<file path="config.mk">
export PLATFORM = ihp-sg13g2
export DESIGN_NAME = grf_wb_arbiter_flat
export DESIGN_NICKNAME = d
export VERILOG_FILES = /design/src/rtl/grf_wb_arbiter_pkg.sv /design/src/rtl/grf_wb_arbiter_if.sv /design/src/rtl/grf_wb_arbiter_scoreboard.sv /design/src/rtl/grf_wb_arbiter.sv /design/src/flat_wrapper.sv
export SDC_FILE = /design/constraint.sdc
export NUM_CORES = 1
export LEC_CHECK = 0
export BUFFER_PORTS_ARGS = -buffer_cell sg13g2_buf_4
export CAP_MARGIN = 20
export CORE_ASPECT_RATIO = 1.25
export CORE_MARGIN = 24
export CORE_UTILIZATION = 35
export DETAILED_ROUTE_END_ITERATION = 10
export PLACE_DENSITY = 0.68
export SLEW_MARGIN = 20
export SYNTH_ARGS = -nofsm -noshare
export SYNTH_HDL_FRONTEND = slang
export SYNTH_HIERARCHICAL = 1
export SYNTH_SLANG_ARGS = --single-unit
export TNS_END_PERCENT = 20
</file>
<file path="constraint.sdc">
create_clock -name clk -period 2.1 [get_ports clk]
set_clock_uncertainty 0.1 [all_clocks]
set_input_delay 0.42 -clock clk [delete_from_list [all_inputs] [get_ports clk]]
set_output_delay 0.42 -clock clk [all_outputs]
set_load 0.1 [all_outputs]
</file>
<file path="src/rtl/grf_wb_arbiter_pkg.sv">
// Shared definitions for the GRF write-port arbiter slice.
//  ADDR_W / DATA_W : register address and data/PC widths
//  NUM_REGS        : number of architectural registers
//  REG_ZERO        : hardwired-zero register address
//  arb_state_e     : arbitration FSM state encodings
package grf_wb_arbiter_pkg;
  localparam int ADDR_W   = 5;
  localparam int DATA_W   = 32;
  localparam int NUM_REGS = 1 << ADDR_W;
  localparam logic [ADDR_W-1:0] REG_ZERO = 5'd0;

  typedef enum logic [1:0] {
    ST_IDLE  = 2'd0,
    ST_WAIT  = 2'd1,
    ST_FORCE = 2'd2
  } arb_state_e;
endpackage

</file>
<file path="src/rtl/grf_wb_arbiter_if.sv">
// Bus bundle between the W stage / M unit / hazard unit and the GRF write port.
//  slave  : arbiter side (takes requests and queries, drives grants, GRF write, busy flags)
//  master : environment side (W stage, M unit, hazard unit, GRF)
interface grf_wb_arbiter_if;
  import grf_wb_arbiter_pkg::*;

  logic              p_we;
  logic [ADDR_W-1:0] p_addr;
  logic [DATA_W-1:0] p_wd;
  logic [DATA_W-1:0] p_pc;
  logic              p_stall;
  logic              m_issue;
  logic [ADDR_W-1:0] m_issue_addr;
  logic              m_valid;
  logic [ADDR_W-1:0] m_addr;
  logic [DATA_W-1:0] m_wd;
  logic [DATA_W-1:0] m_pc;
  logic              m_ready;
  logic [ADDR_W-1:0] q_a1;
  logic [ADDR_W-1:0] q_a2;
  logic              q_busy1;
  logic              q_busy2;
  logic              sb_conflict;
  logic              grf_we;
  logic [ADDR_W-1:0] grf_a3;
  logic [DATA_W-1:0] grf_wd;
  logic [DATA_W-1:0] grf_pc;

  modport slave (
    input  p_we, p_addr, p_wd, p_pc, m_issue, m_issue_addr,
    input  m_valid, m_addr, m_wd, m_pc, q_a1, q_a2,
    output p_stall, m_ready, q_busy1, q_busy2, sb_conflict,
    output grf_we, grf_a3, grf_wd, grf_pc
  );

  modport master (
    output p_we, p_addr, p_wd, p_pc, m_issue, m_issue_addr,
    output m_valid, m_addr, m_wd, m_pc, q_a1, q_a2,
    input  p_stall, m_ready, q_busy1, q_busy2, sb_conflict,
    input  grf_we, grf_a3, grf_wd, grf_pc
  );
endinterface

</file>
<file path="src/rtl/grf_wb_arbiter_scoreboard.sv">
// Busy scoreboard of registers with an outstanding M-unit write.
//  clk, reset          : clock, async active-high reset
//  set_en / set_addr   : M issue reserving a destination
//  clr_en / clr_addr   : M writeback transfer retiring a destination
//  q_a1/q_a2           : source queries; q_busy1/q_busy2 the answers
//  conflict            : sticky flag, issue to an already-busy register
module grf_scoreboard
  import grf_wb_arbiter_pkg::*;
(
  input  logic              clk,
  input  logic              reset,
  input  logic              set_en,
  input  logic [ADDR_W-1:0] set_addr,
  input  logic              clr_en,
  input  logic [ADDR_W-1:0] clr_addr,
  input  logic [ADDR_W-1:0] q_a1,
  input  logic [ADDR_W-1:0] q_a2,
  output logic              q_busy1,
  output logic              q_busy2,
  output logic              conflict
);
  logic [NUM_REGS-1:0] busy_r;
  logic [NUM_REGS-1:0] set_vec_s;
  logic [NUM_REGS-1:0] clr_vec_s;
  logic [NUM_REGS-1:0] busy_next_s;
  logic                set_s;
  logic                conflict_r;

  // Decode set/clear one-hots; set applied after clear so a same-cycle issue wins.
  always_comb begin
    set_vec_s = '0;
    clr_vec_s = '0;
    set_s     = set_en && (set_addr != REG_ZERO);
    if (set_s) begin
      set_vec_s[set_addr] = 1'b1;
    end else begin
      set_vec_s = '0;
    end
    if (clr_en) begin
      clr_vec_s[clr_addr] = 1'b1;
    end else begin
      clr_vec_s = '0;
    end
    busy_next_s    = (busy_r & ~clr_vec_s) | set_vec_s;
    busy_next_s[0] = 1'b0;
  end

  // Busy vector and sticky conflict flag.
  always_ff @(posedge clk or posedge reset) begin
    if (reset) begin
      busy_r     <= '0;
      conflict_r <= 1'b0;
    end else begin
      busy_r     <= busy_next_s;
      conflict_r <= conflict_r | (set_s & busy_r[set_addr]);
    end
  end

  // A register retiring this cycle reads as free: the GRF bypasses the write.
  always_comb begin
    q_busy1 = busy_r[q_a1] && (q_a1 != REG_ZERO) && !(clr_en && (clr_addr == q_a1));
    q_busy2 = busy_r[q_a2] && (q_a2 != REG_ZERO) && !(clr_en && (clr_addr == q_a2));
  end

  assign conflict = conflict_r;
endmodule

</file>
<file path="src/rtl/grf_wb_arbiter.sv">
// Arbitrates the single GRF write port between the W stage (P) and a
// multi-cycle execution unit (M), with starvation protection for M.
//  clk, reset : clock, async active-high reset
//  bus        : request/grant, GRF write and scoreboard query signals
//  STARVE_LIMIT : losing cycles tolerated before M is force-granted (>=1)
module grf_wb_arbiter
  import grf_wb_arbiter_pkg::*;
#(
  parameter int STARVE_LIMIT = 4
) (
  input  logic          clk,
  input  logic          reset,
  grf_wb_arbiter_if.slave bus
);
  localparam int CNT_W = $clog2(STARVE_LIMIT + 1);
  localparam logic [CNT_W-1:0] CNT_LIMIT = CNT_W'(STARVE_LIMIT);
  localparam logic [CNT_W-1:0] CNT_ONE   = CNT_W'(1);

  arb_state_e        state_r;
  logic [CNT_W-1:0]  wait_cnt_r;
  logic              p_req_s;
  logic              m_ready_s;
  logic              p_stall_s;
  logic              grant_m_s;
  logic              grant_p_s;

  // Request qualification, M ready / P stall per state, and grant decode.
  always_comb begin
    p_req_s   = bus.p_we && (bus.p_addr != REG_ZERO);
    m_ready_s = 1'b0;
    p_stall_s = 1'b0;
    case (state_r)
      ST_IDLE, ST_WAIT: begin
        m_ready_s = bus.m_valid && !p_req_s;
        p_stall_s = 1'b0;
      end
      ST_FORCE: begin
        m_ready_s = 1'b1;
        p_stall_s = p_req_s;
      end
      default: begin
        m_ready_s = 1'b0;
        p_stall_s = 1'b0;
      end
    endcase
    if (reset) begin
      m_ready_s = 1'b0;
      p_stall_s = 1'b0;
    end else begin
      m_ready_s = m_ready_s;
      p_stall_s = p_stall_s;
    end
    grant_m_s = bus.m_valid && m_ready_s;
    grant_p_s = p_req_s && !grant_m_s && !p_stall_s && !reset;
  end

  // GRF write mux; an M retire to $0 is accepted but never written.
  always_comb begin
    if (grant_m_s) begin
      bus.grf_we = (bus.m_addr != REG_ZERO);
      bus.grf_a3 = bus.m_addr;
      bus.grf_wd = bus.m_wd;
      bus.grf_pc = bus.m_pc;
    end else if (grant_p_s) begin
      bus.grf_we = 1'b1;
      bus.grf_a3 = bus.p_addr;
      bus.grf_wd = bus.p_wd;
      bus.grf_pc = bus.p_pc;
    end else begin
      bus.grf_we = 1'b0;
      bus.grf_a3 = REG_ZERO;
      bus.grf_wd = 32'd0;
      bus.grf_pc = 32'd0;
    end
  end

  // Arbitration FSM and starvation counter.
  always_ff @(posedge clk or posedge reset) begin
    if (reset) begin
      state_r    <= ST_IDLE;
      wait_cnt_r <= '0;
    end else begin
      case (state_r)
        ST_IDLE: begin
          if (bus.m_valid && p_req_s) begin
            wait_cnt_r <= CNT_ONE;
            state_r    <= (CNT_ONE == CNT_LIMIT) ? ST_FORCE : ST_WAIT;
          end else begin
            wait_cnt_r <= '0;
            state_r    <= ST_IDLE;
          end
        end
        ST_WAIT: begin
          if (!bus.m_valid || !p_req_s) begin
            // M withdrew, or M was granted alone this cycle.
            wait_cnt_r <= '0;
            state_r    <= ST_IDLE;
          end else begin
            wait_cnt_r <= wait_cnt_r + CNT_ONE;
            state_r    <= ((wait_cnt_r + CNT_ONE) == CNT_LIMIT) ? ST_FORCE : ST_WAIT;
          end
        end
        ST_FORCE: begin
          // m_ready is 1 here, so M either transfers or has dropped valid.
          wait_cnt_r <= '0;
          state_r    <= ST_IDLE;
        end
        default: begin
          wait_cnt_r <= '0;
          state_r    <= ST_IDLE;
        end
      endcase
    end
  end

  grf_scoreboard u_scoreboard (
    .clk      (clk),
    .reset    (reset),
    .set_en   (bus.m_issue),
    .set_addr (bus.m_issue_addr),
    .clr_en   (grant_m_s),
    .clr_addr (bus.m_addr),
    .q_a1     (bus.q_a1),
    .q_a2     (bus.q_a2),
    .q_busy1  (bus.q_busy1),
    .q_busy2  (bus.q_busy2),
    .conflict (bus.sb_conflict)
  );

  assign bus.m_ready = m_ready_s;
  assign bus.p_stall = p_stall_s;
endmodule

</file>
<file path="src/flat_wrapper.sv">
// flat-port wrapper written by rule: the top's interface ports become plain ports
module grf_wb_arbiter_flat import grf_wb_arbiter_pkg::*;
#(
  parameter int STARVE_LIMIT = 4
)
  (clk, reset, bus_p_we, bus_p_addr, bus_p_wd, bus_p_pc, bus_m_issue, bus_m_issue_addr, bus_m_valid, bus_m_addr, bus_m_wd, bus_m_pc, bus_q_a1, bus_q_a2, bus_p_stall, bus_m_ready, bus_q_busy1, bus_q_busy2, bus_sb_conflict, bus_grf_we, bus_grf_a3, bus_grf_wd, bus_grf_pc);
  grf_wb_arbiter_if bus_i ();
  input  logic clk;
  input  logic reset;
  input wire logic [$bits(bus_i.p_we)-1:0] bus_p_we;
  input wire logic [$bits(bus_i.p_addr)-1:0] bus_p_addr;
  input wire logic [$bits(bus_i.p_wd)-1:0] bus_p_wd;
  input wire logic [$bits(bus_i.p_pc)-1:0] bus_p_pc;
  input wire logic [$bits(bus_i.m_issue)-1:0] bus_m_issue;
  input wire logic [$bits(bus_i.m_issue_addr)-1:0] bus_m_issue_addr;
  input wire logic [$bits(bus_i.m_valid)-1:0] bus_m_valid;
  input wire logic [$bits(bus_i.m_addr)-1:0] bus_m_addr;
  input wire logic [$bits(bus_i.m_wd)-1:0] bus_m_wd;
  input wire logic [$bits(bus_i.m_pc)-1:0] bus_m_pc;
  input wire logic [$bits(bus_i.q_a1)-1:0] bus_q_a1;
  input wire logic [$bits(bus_i.q_a2)-1:0] bus_q_a2;
  output wire logic [$bits(bus_i.p_stall)-1:0] bus_p_stall;
  output wire logic [$bits(bus_i.m_ready)-1:0] bus_m_ready;
  output wire logic [$bits(bus_i.q_busy1)-1:0] bus_q_busy1;
  output wire logic [$bits(bus_i.q_busy2)-1:0] bus_q_busy2;
  output wire logic [$bits(bus_i.sb_conflict)-1:0] bus_sb_conflict;
  output wire logic [$bits(bus_i.grf_we)-1:0] bus_grf_we;
  output wire logic [$bits(bus_i.grf_a3)-1:0] bus_grf_a3;
  output wire logic [$bits(bus_i.grf_wd)-1:0] bus_grf_wd;
  output wire logic [$bits(bus_i.grf_pc)-1:0] bus_grf_pc;
  assign bus_i.p_we = bus_p_we;
  assign bus_i.p_addr = bus_p_addr;
  assign bus_i.p_wd = bus_p_wd;
  assign bus_i.p_pc = bus_p_pc;
  assign bus_i.m_issue = bus_m_issue;
  assign bus_i.m_issue_addr = bus_m_issue_addr;
  assign bus_i.m_valid = bus_m_valid;
  assign bus_i.m_addr = bus_m_addr;
  assign bus_i.m_wd = bus_m_wd;
  assign bus_i.m_pc = bus_m_pc;
  assign bus_i.q_a1 = bus_q_a1;
  assign bus_i.q_a2 = bus_q_a2;
  assign bus_p_stall = bus_i.p_stall;
  assign bus_m_ready = bus_i.m_ready;
  assign bus_q_busy1 = bus_i.q_busy1;
  assign bus_q_busy2 = bus_i.q_busy2;
  assign bus_sb_conflict = bus_i.sb_conflict;
  assign bus_grf_we = bus_i.grf_we;
  assign bus_grf_a3 = bus_i.grf_a3;
  assign bus_grf_wd = bus_i.grf_wd;
  assign bus_grf_pc = bus_i.grf_pc;
  grf_wb_arbiter #(.STARVE_LIMIT(STARVE_LIMIT)) u_core (.clk(clk), .reset(reset), .bus(bus_i));
endmodule
</file>
<file path="ihp-sg13g2_excerpts/config.mk">
# Some lines of ihp-sg13g2/config.mk
# A value set with ?= is a default, which the design's own settings replace.
export DONT_USE_CELLS += \
sg13g2_lgcp_1 \
sg13g2_sighold \
sg13g2_slgcp_1 \
sg13g2_dfrbp_2
export IO_PLACER_V ?= Metal2
export IO_PLACER_H ?= Metal3
export CORE_MARGIN ?= 17.5
export PLACE_DENSITY ?= 0.65
export MIN_ROUTING_LAYER    ?= Metal2
export MAX_ROUTING_LAYER    ?= Metal5
</file>
<file path="ihp-sg13g2_excerpts/tech.lef">
# Some lines of ihp-sg13g2/lef/sg13g2_tech.lef
LAYER Metal1
  TYPE ROUTING ;
  DIRECTION HORIZONTAL ;
  PITCH 0.42 ;
  WIDTH 0.16 ;
END Metal1
LAYER Metal2
  TYPE ROUTING ;
  DIRECTION VERTICAL ;
  PITCH 0.48 ;
  WIDTH 0.20 ;
END Metal2
LAYER Metal3
  TYPE ROUTING ;
  DIRECTION HORIZONTAL ;
  PITCH 0.42 ;
  WIDTH 0.20 ;
END Metal3
LAYER Metal4
  TYPE ROUTING ;
  DIRECTION VERTICAL ;
  PITCH 0.48 ;
  WIDTH 0.20 ;
END Metal4
LAYER Metal5
  TYPE ROUTING ;
  DIRECTION HORIZONTAL ;
  PITCH 0.42 ;
  WIDTH 0.20 ;
END Metal5
# Some lines of ihp-sg13g2/lef/sg13g2_stdcell.lef
SITE CoreSite
  CLASS CORE ;
  SIZE 0.48 BY 3.78 ;
END CoreSite
</file>
<file path="ihp-sg13g2_excerpts/setRC.tcl">
# Some lines of ihp-sg13g2/setRC.tcl
# kohm/um and pF/um, for estimates until the routed wires are extracted.
set_layer_rc -layer Metal2 -resistance 2.53519E-03 -capacitance 1.69121E-04
set_layer_rc -layer Metal3 -resistance 1.54329E-03 -capacitance 1.82832E-04
set_layer_rc -layer Metal4 -resistance 6.31424E-04 -capacitance 1.66454E-04
set_layer_rc -layer Metal5 -resistance 6.84051E-04 -capacitance 8.57431E-05
set_wire_rc -signal -resistance 2.07259E-03 -capacitance 1.73072E-04
set_wire_rc -clock -resistance 2.48603E-03 -capacitance 1.44812E-04
</file>
<file path="ihp-sg13g2_excerpts/cells.lib">
/* Excerpt of the cell library that the flow read, with its values unchanged. Cells: for some kinds
   of gate, the type with the most instances after synthesis of run 1. It also covers part of the
   worst setup path after layout of run 1. Delay tables are given for some arcs of that path, cut to
   the rows and columns near its slews and loads. Of an arc's conditions, only those that set its
   delay on the path are kept. Everything else is left out. */
/* ihp-sg13g2/lib/sg13g2_stdcell_typ_1p20V_25C.lib */
library (sg13g2_stdcell_typ_1p20V_25C) {
  delay_model : table_lookup;
  capacitive_load_unit (1,pf);
  leakage_power_unit : "1pW";
  time_unit : "1ns";
  voltage_unit : "1V";
  nom_temperature : 25;
  nom_voltage : 1.2;
  operating_conditions (sg13g2_stdcell_typ_1p20V_25C) {
    process : 1;
    temperature : 25;
    voltage : 1.2;
  }
  lu_table_template (TIMING_DELAY_7x7ds1) {
    variable_1 : input_net_transition;
    variable_2 : total_output_net_capacitance;
  }
  cell (sg13g2_a21o_1) {
    area : 12.7008;
    cell_leakage_power : 158.296;
    pin (X) {
      direction : "output";
      function : "((A1*A2)+B1)";
      max_capacitance : 0.3;
      timing () {
        related_pin : "A2";
        timing_sense : positive_unate;
        timing_type : combinational;
        when : "!B1";
        cell_rise (TIMING_DELAY_7x7ds1) {
          index_1 ("0.0186, 0.0966");
          index_2 ("0.001, 0.0234");
          values ( \
            "0.0846909, 0.155278", \
            "0.117911, 0.188922" \
          );
        }
      }
    }
    pin (A1) {
      direction : "input";
      capacitance : 0.00271758;
    }
    pin (A2) {
      direction : "input";
      capacitance : 0.00280734;
    }
    pin (B1) {
      direction : "input";
      capacitance : 0.00263163;
    }
  }
  cell (sg13g2_a221oi_1) {
    area : 14.5152;
    pin (Y) {
      direction : "output";
      function : "!((A1*A2)+(B1*B2)+C1)";
      max_capacitance : 0.3;
      timing () {
        related_pin : "B1";
        timing_sense : negative_unate;
        timing_type : combinational;
        when : "(A1 * !A2 * B2 * !C1)";
        cell_fall (TIMING_DELAY_7x7ds1) {
          index_1 ("0.0186, 0.0966, 0.174");
          index_2 ("0.001, 0.0234");
          values ( \
            "0.0456987, 0.140543", \
            "0.0772352, 0.182867", \
            "0.0973099, 0.22022" \
          );
        }
      }
    }
    pin (A1) {
      direction : "input";
      capacitance : 0.00296655;
    }
    pin (A2) {
      direction : "input";
      capacitance : 0.00300247;
    }
    pin (B1) {
      direction : "input";
      capacitance : 0.00292453;
    }
    pin (B2) {
      direction : "input";
      capacitance : 0.00302059;
    }
    pin (C1) {
      direction : "input";
      capacitance : 0.0028559;
    }
  }
  cell (sg13g2_and2_1) {
    area : 9.072;
    cell_leakage_power : 137.61;
    pin (X) {
      direction : "output";
      function : "(A*B)";
      max_capacitance : 0.3;
    }
    pin (A) {
      direction : "input";
      capacitance : 0.00254256;
    }
    pin (B) {
      direction : "input";
      capacitance : 0.00253612;
    }
  }
  cell (sg13g2_buf_1) {
    area : 7.2576;
    pin (X) {
      direction : "output";
      function : "A";
      max_capacitance : 0.3;
      timing () {
        related_pin : "A";
        timing_sense : positive_unate;
        timing_type : combinational;
        cell_rise (TIMING_DELAY_7x7ds1) {
          index_1 ("0.0186, 0.0966");
          index_2 ("0.001, 0.0234, 0.039");
          values ( \
            "0.0497009, 0.115315, 0.158891", \
            "0.0829743, 0.149228, 0.192875" \
          );
        }
      }
    }
    pin (A) {
      direction : "input";
      capacitance : 0.00226339;
    }
  }
  cell (sg13g2_buf_4) {
    area : 14.5152;
    pin (X) {
      direction : "output";
      function : "A";
      max_capacitance : 1.2;
      timing () {
        related_pin : "A";
        timing_sense : positive_unate;
        timing_type : combinational;
        cell_rise (TIMING_DELAY_7x7ds1) {
          index_1 ("0.0186, 0.0966");
          index_2 ("0.001, 0.0936, 0.156, 0.2592");
          values ( \
            "0.0708627, 0.146472, 0.190494, 0.262318", \
            "0.112562, 0.189354, 0.233147, 0.305124" \
          );
        }
        cell_fall (TIMING_DELAY_7x7ds1) {
          index_1 ("0.0186, 0.0966");
          index_2 ("0.001, 0.0936, 0.156");
          values ( \
            "0.0624446, 0.126646, 0.162059", \
            "0.0998451, 0.165055, 0.200625" \
          );
        }
      }
    }
    pin (A) {
      direction : "input";
      capacitance : 0.00370215;
    }
  }
  cell (sg13g2_buf_8) {
    area : 23.5872;
    pin (X) {
      direction : "output";
      function : "A";
      max_capacitance : 2.4;
      timing () {
        related_pin : "A";
        timing_sense : positive_unate;
        timing_type : combinational;
        cell_rise (TIMING_DELAY_7x7ds1) {
          index_1 ("0.0186, 0.0966, 0.174");
          index_2 ("0.001, 0.1872, 0.312");
          values ( \
            "0.0558704, 0.128711, 0.172578", \
            "0.0936785, 0.167695, 0.211413", \
            "0.118276, 0.194256, 0.23788" \
          );
        }
      }
    }
    pin (A) {
      direction : "input";
      capacitance : 0.00856578;
    }
  }
  cell (sg13g2_dfrbpq_1) {
    area : 48.9888;
    cell_leakage_power : 510.516;
    pin (Q) {
      direction : "output";
      function : "IQ";
      max_capacitance : 0.3;
    }
    pin (CLK) {
      direction : "input";
      capacitance : 0.00276968;
    }
    pin (D) {
      direction : "input";
      capacitance : 0.00141962;
    }
    pin (RESET_B) {
      direction : "input";
      capacitance : 0.00508666;
    }
    ff (IQ,IQN) {
      clear : "RESET_B'";
      clocked_on : "CLK";
      next_state : "D";
    }
  }
  cell (sg13g2_mux2_1) {
    area : 18.144;
    cell_leakage_power : 246.339;
    pin (X) {
      direction : "output";
      function : "(!S*A0)+(S*A1)";
      max_capacitance : 0.3;
    }
    pin (A0) {
      direction : "input";
      capacitance : 0.00278055;
    }
    pin (A1) {
      direction : "input";
      capacitance : 0.00288461;
    }
    pin (S) {
      direction : "input";
      capacitance : 0.00505031;
    }
  }
  cell (sg13g2_nor3_2) {
    area : 16.3296;
    pin (Y) {
      direction : "output";
      function : "!(A+B+C)";
      max_capacitance : 0.6;
      timing () {
        related_pin : "C";
        timing_sense : negative_unate;
        timing_type : combinational;
        cell_rise (TIMING_DELAY_7x7ds1) {
          index_1 ("0.0186, 0.0966");
          index_2 ("0.001, 0.0468");
          values ( \
            "0.0462979, 0.253526", \
            "0.0695274, 0.282839" \
          );
        }
      }
    }
    pin (A) {
      direction : "input";
      capacitance : 0.00575969;
    }
    pin (B) {
      direction : "input";
      capacitance : 0.0057518;
    }
    pin (C) {
      direction : "input";
      capacitance : 0.00557185;
    }
  }
  cell (sg13g2_o21ai_1) {
    area : 9.072;
    cell_leakage_power : 126.64;
    pin (Y) {
      direction : "output";
      function : "!((A1+A2)*B1)";
      max_capacitance : 0.3;
    }
    pin (A1) {
      direction : "input";
      capacitance : 0.00337155;
    }
    pin (A2) {
      direction : "input";
      capacitance : 0.0033406;
    }
    pin (B1) {
      direction : "input";
      capacitance : 0.00320963;
    }
  }
}
</file>
### After elaboration in Yosys (flattened, before gate mapping)

Cells that the tools add are included.

* register bits: 37
* logic and storage cells: 83

* add/subtract/negate cells: 1
* order comparisons: 6
* equality and inequality tests: 5
* multiplexer cells: 31
* bitwise operators: 5
* reduce and logical (&&, ||, !) cells: 31

Operators by type and width (number)
* $mux W32: 6
* $and A32 B32 Y32: 1
* $not A32 Y32: 1
* $or A32 B32 Y32: 1
* $reduce_bool A5 Y1: 5
* $lt A5 B6 Y1 const B: 4
* $logic_and A1 B1 Y1: 16
* $bmux W1 S5: 3
* $mux W1: 12
* $demux W1 S5: 2
* $eq A5 B5 Y1: 2
* $ge A5 B1 Y1 const B: 2
* $mux W5: 2
* $logic_not A1 Y1: 7
* $pmux W3 S2: 1
* $mux W2: 2
* $pmux W2 S2: 1
* $add A3 B1 Y3 const B: 1
* $eq A3 B3 Y1 const B: 1
* $mux W3: 1
* $eq A2 B1 Y1 const B: 1
* $eq A2 B2 Y1 const B: 1
* $logic_not A2 Y1: 1
* $pmux W1 S2: 1
* other kinds (4): 4

### Logic depth before layout (Yosys ltp)

Gate-level depths: netlist of run 1.

* word-level depth: 13
* mapped depth: 9
* gate-level depth less buffers: 7

### Modules after synthesis

The synthesis of run 1 kept the hierarchy.

By module, submodules not included
* grf_scoreboard: times used 1, cells each 242, area an instance 4350.8 µm², seq. area each 1567.6 µm²
* grf_wb_arbiter: times used 1, cells each 191, area an instance 2576.4 µm², seq. area each 244.9 µm²

### Worst setup path after synthesis of run 1

Ideal clock, no wire load.

* kind: input -> output
* from: input port bus_p_we
* to: output port bus_q_busy2
* arrival time: 1.909 ns
* data required time: 1.580 ns
* setup slack: -0.329 ns
* cell stages on the path: 8
* buffers on the path: 2
* cell sequence: inv_1 > a221oi_1 > nor3_2 > buf_8 > buf_16 > nand3_1 > o21ai_1 > nor3_1

* word-level cells in the longest chain between the ends: 9

Ends and longest elaborated chain
* start, declared: RTL line flat_wrapper.sv:10 `input wire logic [$bits(bus_i.p_we)-1:0] bus_p_we;`
* $logic_and A1 B1 Y1: RTL line grf_wb_arbiter.sv:29 `p_req_s = bus.p_we && (bus.p_addr != REG_ZERO);`
* $logic_not A1 Y1: RTL line grf_wb_arbiter.sv:34 `m_ready_s = bus.m_valid && !p_req_s;`
* $logic_and A1 B1 Y1: RTL line grf_wb_arbiter.sv:34
* $pmux W1 S2: RTL line grf_wb_arbiter.sv:32 `case (state_r)`
* $mux W1: RTL line grf_wb_arbiter.sv:46 `if (reset) begin`
* $logic_and A1 B1 Y1: RTL line grf_wb_arbiter.sv:53 `grant_m_s = bus.m_valid && m_ready_s;`
* named net u_core.grant_m_s: RTL line grf_wb_arbiter.sv:24 `logic grant_m_s;`
* $logic_and A1 B1 Y1: RTL line grf_wb_arbiter_scoreboard.sv:62 `q_busy2 = busy_r[q_a2] && (q_a2 != REG_ZERO) && !(clr_en && (clr_addr == q_a2));`
* $logic_not A1 Y1: RTL line grf_wb_arbiter_scoreboard.sv:62
* $logic_and A1 B1 Y1: RTL line grf_wb_arbiter_scoreboard.sv:62
* end, declared: RTL line flat_wrapper.sv:25 `output wire logic [$bits(bus_i.q_busy2)-1:0] bus_q_busy2;`

The timed path passes the listed nets, and every way through them passes these cells.

### Final worst setup path of run 1

* from: input port bus_p_addr[3]
* to: output port bus_grf_wd[20]

* word-level cells in the longest chain between the ends: 13

Ends and longest elaborated chain
* start, declared: RTL line flat_wrapper.sv:11 `input wire logic [$bits(bus_i.p_addr)-1:0] bus_p_addr;`
* $reduce_bool A5 Y1 (*): RTL line grf_wb_arbiter.sv:29
* $logic_and A1 B1 Y1 (*): RTL line grf_wb_arbiter.sv:29
* $logic_not A1 Y1: RTL line grf_wb_arbiter.sv:34
* $logic_and A1 B1 Y1: RTL line grf_wb_arbiter.sv:34
* $pmux W1 S2: RTL line grf_wb_arbiter.sv:32
* $mux W1: RTL line grf_wb_arbiter.sv:46
* $logic_and A1 B1 Y1: RTL line grf_wb_arbiter.sv:53
* $logic_not A1 Y1: RTL line grf_wb_arbiter.sv:54 `grant_p_s = p_req_s && !grant_m_s && !p_stall_s && !reset;`
* $logic_and A1 B1 Y1 (3 in series): RTL line grf_wb_arbiter.sv:54
* $mux W32: RTL line grf_wb_arbiter.sv:64 `end else if (grant_p_s) begin`
* $mux W32 (*): RTL line grf_wb_arbiter.sv:59 `if (grant_m_s) begin`
* end, declared: RTL line flat_wrapper.sv:29 `output wire logic [$bits(bus_i.grf_wd)-1:0] bus_grf_wd;`

Every way passes the cells marked *; elsewhere a longest branch is shown, timed or not.

### Cells and area after synthesis of run 1, for the excerpt's cell types

Cells by type
* a21o_1: number 71, area 901.8 µm²
* and2_1: number 71, area 644.1 µm²
* o21ai_1: number 70, area 635.0 µm²
* dfrbpq_1: number 37, area 1812.6 µm²
* mux2_1: number 18, area 326.6 µm²
* buf_8: number 11, area 259.5 µm²
* a221oi_1: number 4, area 58.1 µm²
* buf_1: number 4, area 29.0 µm²
* nor3_2: number 2, area 32.7 µm²
* buf_4: number 2, area 29.0 µm²
* types not in the excerpt (18): number 143, area 2198.9 µm²
* total: number 433, area 6927.3 µm²

### Slew, load and delay along the final worst setup path of run 1

Loads are pin plus wire capacitance. Wire resistance can move a delay away from a plain table lookup.

* kind: input -> output
* arrival at the input port: 0.4200 ns

Arcs
* buf_4: arc A to X, edge in and out fall to fall, input wire delay 0.0002 ns, input transition 0.0003 ns, output load 0.0106 pF, arc delay 0.0603 ns, arrival at the output 0.4804 ns
* nor3_2: arc A to Y, edge in and out fall to rise, input wire delay 0.0001 ns, input transition 0.0224 ns, output load 0.0132 pF, arc delay 0.1254 ns, arrival at the output 0.6060 ns
* a221oi_1: arc B1 to Y, edge in and out rise to fall, input wire delay 0.0001 ns, input transition 0.1137 ns, output load 0.0075 pF, arc delay 0.1133 ns, arrival at the output 0.7194 ns
* nor3_2: arc C to Y, edge in and out fall to rise, input wire delay 0.0001 ns, input transition 0.0920 ns, output load 0.0169 pF, arc delay 0.1420 ns, arrival at the output 0.8615 ns
* buf_8: arc A to X, edge in and out rise to rise, input wire delay 0.0003 ns, input transition 0.1431 ns, output load 0.0407 pF, arc delay 0.1243 ns, arrival at the output 0.9861 ns
* buf_8: arc A to X, edge in and out rise to rise, input wire delay 0.0007 ns, input transition 0.0377 ns, output load 0.0395 pF, arc delay 0.0796 ns, arrival at the output 1.0664 ns
* buf_1: arc A to X, edge in and out rise to rise, input wire delay 0.0013 ns, input transition 0.0326 ns, output load 0.0202 pF, arc delay 0.1120 ns, arrival at the output 1.1797 ns
* a21o_1: arc A2 to X, edge in and out rise to rise, input wire delay 0.0001 ns, input transition 0.0897 ns, output load 0.0066 pF, arc delay 0.1326 ns, arrival at the output 1.3125 ns
* buf_4: arc A to X, edge in and out rise to rise, input wire delay 0.0001 ns, input transition 0.0413 ns, output load 0.1071 pF, arc delay 0.1670 ns, arrival at the output 1.4796 ns

* arrival time: 1.4819 ns
* data required time: 1.5800 ns
* setup slack: 0.0981 ns

==> results.sh, run 1 <==
export IMPL_top_layer_used="Metal5"
export IMPL_hold_path_class="reg2reg"
export IMPL_holdPathEnd="u_core/wait_cnt_r[0]"
export IMPL_cts_max_path_buffers=2
export IMPL_drt_pass1_iterations=4
export IMPL_nets=852
export IMPL_cp_end_kind="primary output"
export IMPL_insertion_delay_ns=0.17
export IMPL_ant_nets=0
export IMPL_area_growth_pct=46.7
export IMPL_yosys_area_top_type_share_pct=26.2
export IMPL_cts_root_buf="buf_8"
export IMPL_fmax_mhz=500
export IMPL_hold_viol=0
export IMPL_r2r_cells=10
export IMPL_cts_buffers=9
export IMPL_rsz0062_at_grt="no"
export IMPL_wl_metal4_um=1260
export IMPL_dp_slack_ns=0.0802
export IMPL_final_setup_viol_count=0
export IMPL_ys_types=28
export IMPL_ys_warn_count=5
export IMPL_wl_metal3_um=11400
export IMPL_post_route_period_util_pct=95.3
export IMPL_synth_common_cells="71 x a21o_1, 71 x and2_1, 70 x o21ai_1"
export IMPL_drt_iter0_drc=254
export IMPL_min_period_ns=2.00
export IMPL_cp_max_fo=8
export IMPL_portBuffers=232
export IMPL_grt_pass1_vias=4393
export IMPL_cts_clk_slew_worst_paths_ns=0.03
export IMPL_grt_overflow_total=0
export IMPL_core_area_um2=19000
export IMPL_layout_setup_ws_ns=0.0981
export IMPL_slew_limit_headroom_pct=84.7
export IMPL_vias=4320
export IMPL_ys_seq_area_share_pct=26.2
export IMPL_timing_rr_start="u_core/state_r[1]"
export IMPL_critical_path_required_ns=1.58
export IMPL_drcViolationCount=0
export IMPL_n_fill_cell=1104
export IMPL_tapCellCount=0
export IMPL_reg2reg_to="u_core/u_scoreboard/busy_r[10]"
export IMPL_start_kind="input pin"
export IMPL_yosysTopAreaCell="dfrbpq_1"
export IMPL_drive_gt1_share_pct=37.0
export IMPL_post_route_util_pct=53.4
export IMPL_routedWlPerCell_um=37.1
export IMPL_metal2Wirelength_um=13100
export IMPL_grt_max_degree=9
export IMPL_gp_congestion=0.743
export IMPL_hold_depth=1
export IMPL_hpwlAfterDp_um=22700
export IMPL_worstHoldStart="u_core/wait_cnt_r[0]"
export IMPL_seqCellArea_um2=1810
export IMPL_multi_input_area_um2=4190
export IMPL_synth_seq_cells=37
export IMPL_num_io_pins=233
export IMPL_critPathKind="in2out"
export IMPL_grtUsageTotal_pct=9.43
export IMPL_numClockSinks=37
export IMPL_hold_buffers=0
export IMPL_synth_area_leaders="dfrbpq_1 26%, a21o_1 13%, mux4_1 9.4%"
export IMPL_cts_tree="done"
export IMPL_synth_area_per_cell_um2=16.0
export IMPL_wl_um=25800
export IMPL_die_x_um=174
export IMPL_maxCapViolCount=0
export IMPL_worstMarginPinSlew_ns=0.383
export IMPL_ir_drop_mv=5.81
export IMPL_antenna_found_initial=0
export IMPL_antenna_cells=0
export IMPL_grt_pass1_wl_um=36400
export IMPL_vias_per_cell=6.22
export IMPL_synth_area_um2=6930
export IMPL_r2r_slack_ns=0.44
export IMPL_dieArea_um2=35700
export IMPL_finalMaxSlewViolations=0
export IMPL_start_util_pct=36.4
export IMPL_htree_levels=3
export IMPL_row_count=40
export IMPL_syn_inst=433
export IMPL_drv_fanout=0
export IMPL_die_y_um=205
export IMPL_totalPowerFinal_mw=2.82
export IMPL_cp_startpoint="bus_p_addr[3]"
export IMPL_arrival_ns=1.48
export IMPL_ys_flop_type="dfrbpq_1"
export IMPL_synth_nets=591
export IMPL_outcome="completed"
export IMPL_p_per_area_nw_per_um2=278
export IMPL_leakagePower_nw=644
[metal layers]
layer   track usage [%]  up-vias
Metal1                -     2122
Metal2             24.0     2030
Metal3             14.6      166
Metal4            0.200        2
Metal5                0        -
[logic make-up after synthesis]
| kind of cell | count (synthesis) | share of synthesized area [%] |
|---|---|---|
| compound gates | 152 | 24.0 |
| xor+xnor | 12 | 2.51 |
| buf+inv | 45 | 13.4 |
| flops | 37 | 26.2 |
| mux | 35 | 14.1 |
| simple gates | 152 | 19.9 |
[cells in the final DEF, fill, tap and decap left out, types with 8 or more instances in the layout]
| cell | n |
|---|---|
| buf_1 | 38 |
| inv_1 | 15 |
| nand2_1 | 14 |
| nor2_1 | 10 |
| mux2_1 | 18 |
| mux4_1 | 17 |
| buf_4 | 234 |
| nor2b_1 | 12 |
| o21ai_1 | 70 |
| a21o_1 | 71 |
| buf_8 | 15 |
| nand3_1 | 14 |
| nand2b_1 | 9 |
| dfrbpq_1 | 37 |
| and2_1 | 71 |
| xor2_1 | 8 |
[worst max-delay path by stage]
| stage | end | slack (ns) |
|---|---|---|
| finish | bus_grf_wd[20] | 0.1 |
| global route | bus_grf_wd[20] | 0.007 |
| CTS | bus_grf_wd[6] | 0.07 |
| detailed placement | bus_grf_wd[6] | 0.08 |
| global placement | bus_grf_pc[6] | 0.13 |
| floorplan | bus_p_stall | -0.24 |
[stage by stage]
step	area, um^2	setup TNS [ns]	hold WS, ns	cells
after floorplan	6930	-0.239	0.188	433
after global placement	9920	0	0.201	683
after detailed placement	9920	0	0.212	683
after CTS	10200	0	0.217	695
after global routing	10200	0	0.230	695
final	10200	0	0.218	695
[critical path: stages]
cell,delay [ns]
buf_4,0.06
nor3_2,0.13
a221oi_1,0.11
nor3_2,0.14
buf_8,0.12
buf_8,0.08
buf_1,0.11
a21o_1,0.13
buf_4,0.17
[sequential cells by signal, summed over array words and instances (netlist names)]
signal,count
u_core/u_scoreboard/conflict,1
u_core/wait_cnt_r,3
u_core/u_scoreboard/busy_r,31
u_core/state_r,2
[power breakdown]
| group | internal, mW | switching, mW |
|---|---|---|
| registers | 1.12 | 0.112 |
| clock network | 0.318 | 0.188 |
| logic | 0.481 | 0.595 |
| total | 1.92 | 0.896 |
[layout make-up]
type | count | share of cell area [%]
Multi-Input combinational cell | 351 | 41.3
Sequential cell | 37 | 17.8
Inverter | 12 | 0.643
Clock inverter | 3 | 0.161
Timing Repair Buffer | 283 | 38.0
Clock buffer | 9 | 2.09
[what timing repair did]
| item | CTS | global route |
|---|---|---|
| gates resized for setup | 0 | 2 |
| endpoints found under the setup margin | 0 | 9 |
| setup buffers | 0 | 0 |
Power figures use the tool's default switching activity.
==> run 2, diff against run 1 <==
--- a/config.mk
+++ b/config.mk
@@ -7,7 +7,7 @@
 export LEC_CHECK = 0
 export BUFFER_PORTS_ARGS = -buffer_cell sg13g2_buf_4
 export CAP_MARGIN = 20
-export CORE_ASPECT_RATIO = 1.25
+export CORE_ASPECT_RATIO = 1.5
 export CORE_MARGIN = 24
 export CORE_UTILIZATION = 35
 export DETAILED_ROUTE_END_ITERATION = 10
==> results.sh, run 2 (synthesis results as in run 1) <==
export IMPL_cts_tree="done"
export IMPL_cts_max_path_buffers=2
export IMPL_final_cell_area_um2=10200
export IMPL_leakagePower_nw=650
export IMPL_drcViolationCount=0
export IMPL_largest_registers="u_core/u_scoreboard/busy_r x31, u_core/wait_cnt_r x3, u_core/state_r x2"
export IMPL_arrival_ns=1.52
export IMPL_n_fill_cell=1074
export IMPL_wl_um=26400
export IMPL_die_y_um=220
export IMPL_grtUsageTotal_pct=9.75
export IMPL_min_period_ns=2.04
export IMPL_post_route_period_util_pct=97.0
export IMPL_critPathKind="in2out"
export IMPL_place_area_um2=9840
export IMPL_hold_path_class="reg2reg"
export IMPL_start_util_pct=36.3
export IMPL_finalMaxSlewViolations=0
export IMPL_maxCapViolCount=0
export IMPL_largest_register="u_core/u_scoreboard/busy_r"
export IMPL_ir_drop_mv=11.4
export IMPL_nets=857
export IMPL_holdPathEnd="u_core/wait_cnt_r[0]"
export IMPL_grt_overflow_total=0
export IMPL_antenna_cells=0
export IMPL_hold_viol=0
export IMPL_vias=4364
export IMPL_final_setup_viol_count=0
export IMPL_finalSetupTns_ns=0
export IMPL_drv_fanout=0
export IMPL_drive_gt1_share_pct=37.3
export IMPL_r2r_slack_ns=0.46
export IMPL_cp_end_kind="primary output"
export IMPL_grt_max_degree=9
export IMPL_cts_clk_slew_worst_paths_ns=0.03
export IMPL_dieArea_um2=35900
export IMPL_tapCellCount=0
export IMPL_numClockSinks=37
export IMPL_worstMarginPinSlew_ns=0.340
export IMPL_antenna_found_initial=0
export IMPL_drt_pass1_iterations=5
export IMPL_gp_congestion=0.688
export IMPL_grt_pass1_wl_um=36800
export IMPL_htree_levels=3
export IMPL_rsz0062_at_grt="yes"
export IMPL_reg2reg_to="u_core/u_scoreboard/busy_r[12]"
export IMPL_portBuffers=232
export IMPL_r2r_cells=9
export IMPL_routedWlPerCell_um=37.7
export IMPL_drt_iter0_drc=421
export IMPL_vias_per_cell=6.23
export IMPL_cp_max_fo=7
export IMPL_slew_limit_headroom_pct=86.4
export IMPL_outcome="completed"
export IMPL_p_per_area_nw_per_um2=278
export IMPL_timing_rr_start="u_core/state_r[1]"
export IMPL_ant_nets=0
export IMPL_fin_hold_ws_ns=0.221
export IMPL_hold_depth=1
export IMPL_insertion_delay_ns=0.17
export IMPL_grt_pass1_vias=4428
export IMPL_worstHoldStart="u_core/wait_cnt_r[0]"
export IMPL_die_x_um=163
export IMPL_final_common_cell="buf_4"
export IMPL_fmax_mhz=491
export IMPL_post_route_util_pct=53.5
export IMPL_hpwlAfterDp_um=23300
export IMPL_area_growth_pct=47.3
export IMPL_critical_path_required_ns=1.58
export IMPL_final_cell_mix="231 x buf_4, 71 x a21o_1, 71 x and2_1"
export IMPL_cts_root_buf="buf_8"
export IMPL_num_io_pins=233
export IMPL_core_area_um2=19100
export IMPL_totalPowerFinal_mw=2.83
export IMPL_start_kind="input pin"
export IMPL_largest_register_ffs=31
export IMPL_row_count=44
export IMPL_cts_buffers=9
[run 2: changes by cell type in the layout (fill, tap and decap cells not counted)]
cell | before | now
buf_2 | 5 | 11
buf_4 | 234 | 231
buf_1 | 38 | 39
buf_8 | 15 | 16
[run 2: area by class of cell]
cell class	instances	area, um^2	share of cell area (%)
Sequential cell	37	1810	17.8
Inverter	12	65.3	0.640
Clock inverter	3	16.3	0.160
Multi-Input combinational cell	351	4190	41.1
Clock buffer	9	212	2.08
Timing Repair Buffer	288	3900	38.2
[run 2: critical path: stages]
cell and delay [ns]:
buf_4 0.06, nor3_2 0.15, a221oi_1 0.12, nor3_2 0.13
buf_8 0.11, buf_2 0.10, buf_1 0.13, a21o_1 0.13
buf_4 0.17
[run 2: metrics by stage]
step | setup slack (ns) | instances
after global routing | -0.0134 | 700
after CTS | 0.0225 | 694
after floorplan | -0.239 | 433
final | 0.0631 | 700
after global placement | 0.0933 | 680
after detailed placement | -0.0396 | 681
[run 2: what timing repair did]
action | in CTS | in global routing
setup buffers | 1 | 6
hold buffers | 0 | 0
setup endpoints to repair | 8 | 53
pin swaps | 0 | 3
gates resized for setup | 0 | 13
[run 2: power breakdown]
part / switching (mW) / internal, mW
clock: 0.194 / 0.318
sequential: 0.110 / 1.12
combinational: 0.603 / 0.484
[run 2: worst max-delay path by stage]
stage | slack (ns) | depth (start not counted) | to | start
finish | 0.06 | 9 | bus_grf_pc[30] | bus_p_addr[1]
global route | -0.01 | 9 | bus_grf_wd[26] | bus_p_addr[1]
CTS | 0.02 | 8 | bus_grf_wd[18] | bus_p_addr[3]
detailed placement | -0.04 | 10 | bus_grf_pc[28] | bus_p_addr[3]
global placement | 0.09 | 8 | bus_grf_pc[22] | bus_p_addr[3]
floorplan | -0.24 | 3 | bus_p_stall | bus_p_addr[2]
[run 2: routing by layer]
metal / track usage (%) / wire (um) / vias to the layer above
Metal5: 0 / 0 / -
Metal4: 0.238 / 1130 / 0
Metal3: 14.8 / 11500 / 178
Metal2: 25.0 / 13700 / 2062
Metal1: - / - / 2124
==> run 3, diff against run 2 <==
--- a/config.mk
+++ b/config.mk
@@ -11,10 +11,9 @@
 export CORE_MARGIN = 24
 export CORE_UTILIZATION = 35
 export DETAILED_ROUTE_END_ITERATION = 10
-export PLACE_DENSITY = 0.68
+export PLACE_DENSITY = 0.7
 export SLEW_MARGIN = 20
 export SYNTH_ARGS = -nofsm -noshare
 export SYNTH_HDL_FRONTEND = slang
-export SYNTH_HIERARCHICAL = 1
 export SYNTH_SLANG_ARGS = --single-unit
 export TNS_END_PERCENT = 20
==> results.sh, run 3 <==
export IMPL_num_io_pins=233
export IMPL_antenna_cells=0
export IMPL_slew_limit_headroom_pct=86.7
export IMPL_numClockSinks=37
export IMPL_wl_um=26900
export IMPL_outcome="finished, violations left"
export IMPL_post_route_util_pct=61.7
export IMPL_ys_warn_count=1
export IMPL_start_kind="input pin"
export IMPL_rsz0062_at_grt="yes"
export IMPL_cp_end_kind="primary output"
export IMPL_hpwlAfterDp_um=22300
export IMPL_maxCapViolCount=0
export IMPL_nets=833
export IMPL_largest_register_ffs=31
export IMPL_min_period_ns=2.12
export IMPL_switching_share_pct=32.4
export IMPL_critPathKind="in2out"
export IMPL_drv_fanout=0
export IMPL_cp_max_fo=8
export IMPL_routedWlPerCell_um=39.7
export IMPL_drt_iter0_drc=501
export IMPL_area_growth_pct=72.5
export IMPL_final_common_cell="buf_4"
export IMPL_largest_register="u_core.u_scoreboard.busy_r"
export IMPL_cpMostUsedCell="buf_8"
export IMPL_die_y_um=210
export IMPL_grt_pass1_wl_um=34500
export IMPL_grt_max_degree=9
export IMPL_yosysTopAreaCell="dfrbpq_1"
export IMPL_worstMarginPinSlew_ns=0.334
export IMPL_core_area_um2=17100
export IMPL_vias_per_cell=6.60
export IMPL_cts_root_buf="buf_8"
export IMPL_hold_viol=0
export IMPL_grt_pass1_vias=4009
export IMPL_cts_buffers=9
export IMPL_slowest_stage="or4_1"
export IMPL_ir_drop_mv=2.29
export IMPL_insertion_delay_ns=0.17
export IMPL_post_route_period_util_pct=101
export IMPL_synth_common_cells="73 x inv_1, 70 x a22oi_1, 64 x o21ai_1"
export IMPL_hold_path_class="reg2reg"
export IMPL_cts_tree="done"
export IMPL_cts_max_path_buffers=2
export IMPL_gp_congestion=0.740
export IMPL_synth_area_per_cell_um2=14.7
export IMPL_switchingPower_mw=0.972
export IMPL_critPathMaxStageDelay_ns=0.22
export IMPL_grtUsageTotal_pct=9.86
export IMPL_power_frac_seq_pct=41.8
export IMPL_violations="setup timing"
export IMPL_yosys_area_top_type_share_pct=29.6
export IMPL_grt_overflow_total=0
export IMPL_ys_flop_type="dfrbpq_1"
export IMPL_leakagePower_nw=546
export IMPL_portBuffers=232
export IMPL_synth_seq_cells=37
export IMPL_hold_buffers=0
export IMPL_htree_levels=3
export IMPL_start_util_pct=35.8
export IMPL_path_cells="buf_16, or4_1, buf_1, o21ai_1, and2_2, buf_8, buf_8, a22oi_1, inv_1, buf_8"
export IMPL_synth_area_leaders="dfrbpq_1 30%, mux4_1 15%, a22oi_1 12%"
export IMPL_dieArea_um2=32800
export IMPL_drt_pass1_iterations=5
export IMPL_largest_registers="u_core.u_scoreboard.busy_r x31, u_core.wait_cnt_r x3, u_core.state_r x2"
export IMPL_final_cell_mix="172 x buf_4, 82 x buf_8, 73 x inv_1"
export IMPL_critical_path_required_ns=1.58
export IMPL_row_count=42
export IMPL_antenna_found_initial=0
export IMPL_syn_inst=417
export IMPL_p_clk_share_pct=17.0
export IMPL_vias=4459
export IMPL_finalSetupTns_ns=-0.0231
export IMPL_die_x_um=156
export IMPL_drcViolationCount=0
export IMPL_intPower_mw=2.03
export IMPL_ys_seq_area_share_pct=29.6
export IMPL_cts_clk_slew_worst_paths_ns=0.03
export IMPL_ant_nets=0
export IMPL_final_setup_viol_count=3
export IMPL_finalMaxSlewViolations=0
export IMPL_layout_setup_ws_ns=-0.0204
export IMPL_arrival_ns=1.60
export IMPL_synth_most_common_cell="inv_1"
export IMPL_synth_area_um2=6130
export IMPL_p_per_area_nw_per_um2=283
export IMPL_tapCellCount=0
export IMPL_drive_gt1_share_pct=40.5
export IMPL_power_frac_comb_pct=41.2
export IMPL_ys_types=31
export IMPL_synth_nets=575
export IMPL_fmax_mhz=472
-- run 3: layer usage --
metal | share of wire [%] | vias up | global-route usage (%) | wire length [um]
Metal3 | 48 | 237 | 16.5 | 12900
Metal2 | 46 | 2148 | 23.6 | 12300
Metal4 | 5.9 | 4 | 0.0684 | 1590
Metal5 | 0.056 | - | 0 | 15
Metal1 | - | 2070 | - | -
-- run 3: worst paths after layout --
| path | from | end | slack, ns | depth (start not counted) |
|---|---|---|---|---|
| worst max-delay path | bus_p_addr[2] | bus_grf_pc[18] | -0.02 | 10 |
| worst max register to register | u_core.state_r[1] | u_core.u_scoreboard.busy_r[11] | 0.70 | 7 |
| worst min register to register | u_core.wait_cnt_r[2] | u_core.state_r[1] | 0.19 | 1 |
| min in group asynchronous | reset | u_core.u_scoreboard.busy_r[26] | 0.52 | 2 |
| max in group asynchronous | reset | u_core.u_scoreboard.busy_r[14] | 1.06 | 3 |
| worst min-delay path | u_core.wait_cnt_r[2] | u_core.state_r[1] | 0.19 | 1 |
-- run 3: critical path: cells and delay by family --
family                 cells  cell delay [ns]
buffers and inverters      6             0.54
and+or+nand+nor            2             0.42
AOI/OAI and AO/OA          2             0.19
-- run 3: final cells by class --
| class | count | area, um^2 |
|---|---|---|
| fill | 829 | 6560 |
| timing repair buffer | 288 | 4730 |
| multi-input combinational | 266 | 3400 |
| sequential | 37 | 1810 |
| inverter | 73 | 403 |
| clock buffer | 9 | 212 |
| clock inverter | 3 | 16.3 |
-- run 3: cell families after synthesis --
| family | Yosys count | synth area share (%) |
|---|---|---|
| compound gates | 149 | 24.5 |
| xor+xnor | 12 | 2.84 |
| buf+inv | 114 | 15.3 |
| flops | 37 | 29.6 |
| mux | 30 | 16.7 |
| simple gates | 75 | 11.2 |
-- run 3: what timing repair did --
| action | CTS | global route |
|---|---|---|
| endpoints found under the setup margin | 14 | 60 |
| pin swaps | 3 | 43 |
| setup buffers | 4 | 7 |
| gates resized for setup | 9 | 82 |
| cloned | 0 | 0 |
-- run 3: stage by stage --
stage	hold WS, ns	cell area, um^2	instances	setup slack [ns]	power, mW
after CTS	0.188	9780	669	0.00263	2.89
after global routing	0.212	10600	676	-0.0986	3.09
after floorplan	0.162	6150	417	-0.106	1.95
after detailed placement	0.181	9460	653	-0.0540	2.37
final	0.189	10600	676	-0.0204	3.00
after global placement	0.170	9460	653	0.0130	2.35
-- run 3: power groups by stage --
stage	registers (mW)	logic [mW]	clock network, mW
after CTS	1.25	1.12	0.513
after global routing	1.27	1.29	0.539
after floorplan	1.24	0.701	0
after global placement	1.25	1.10	0
final	1.25	1.24	0.508
after detailed placement	1.26	1.11	0
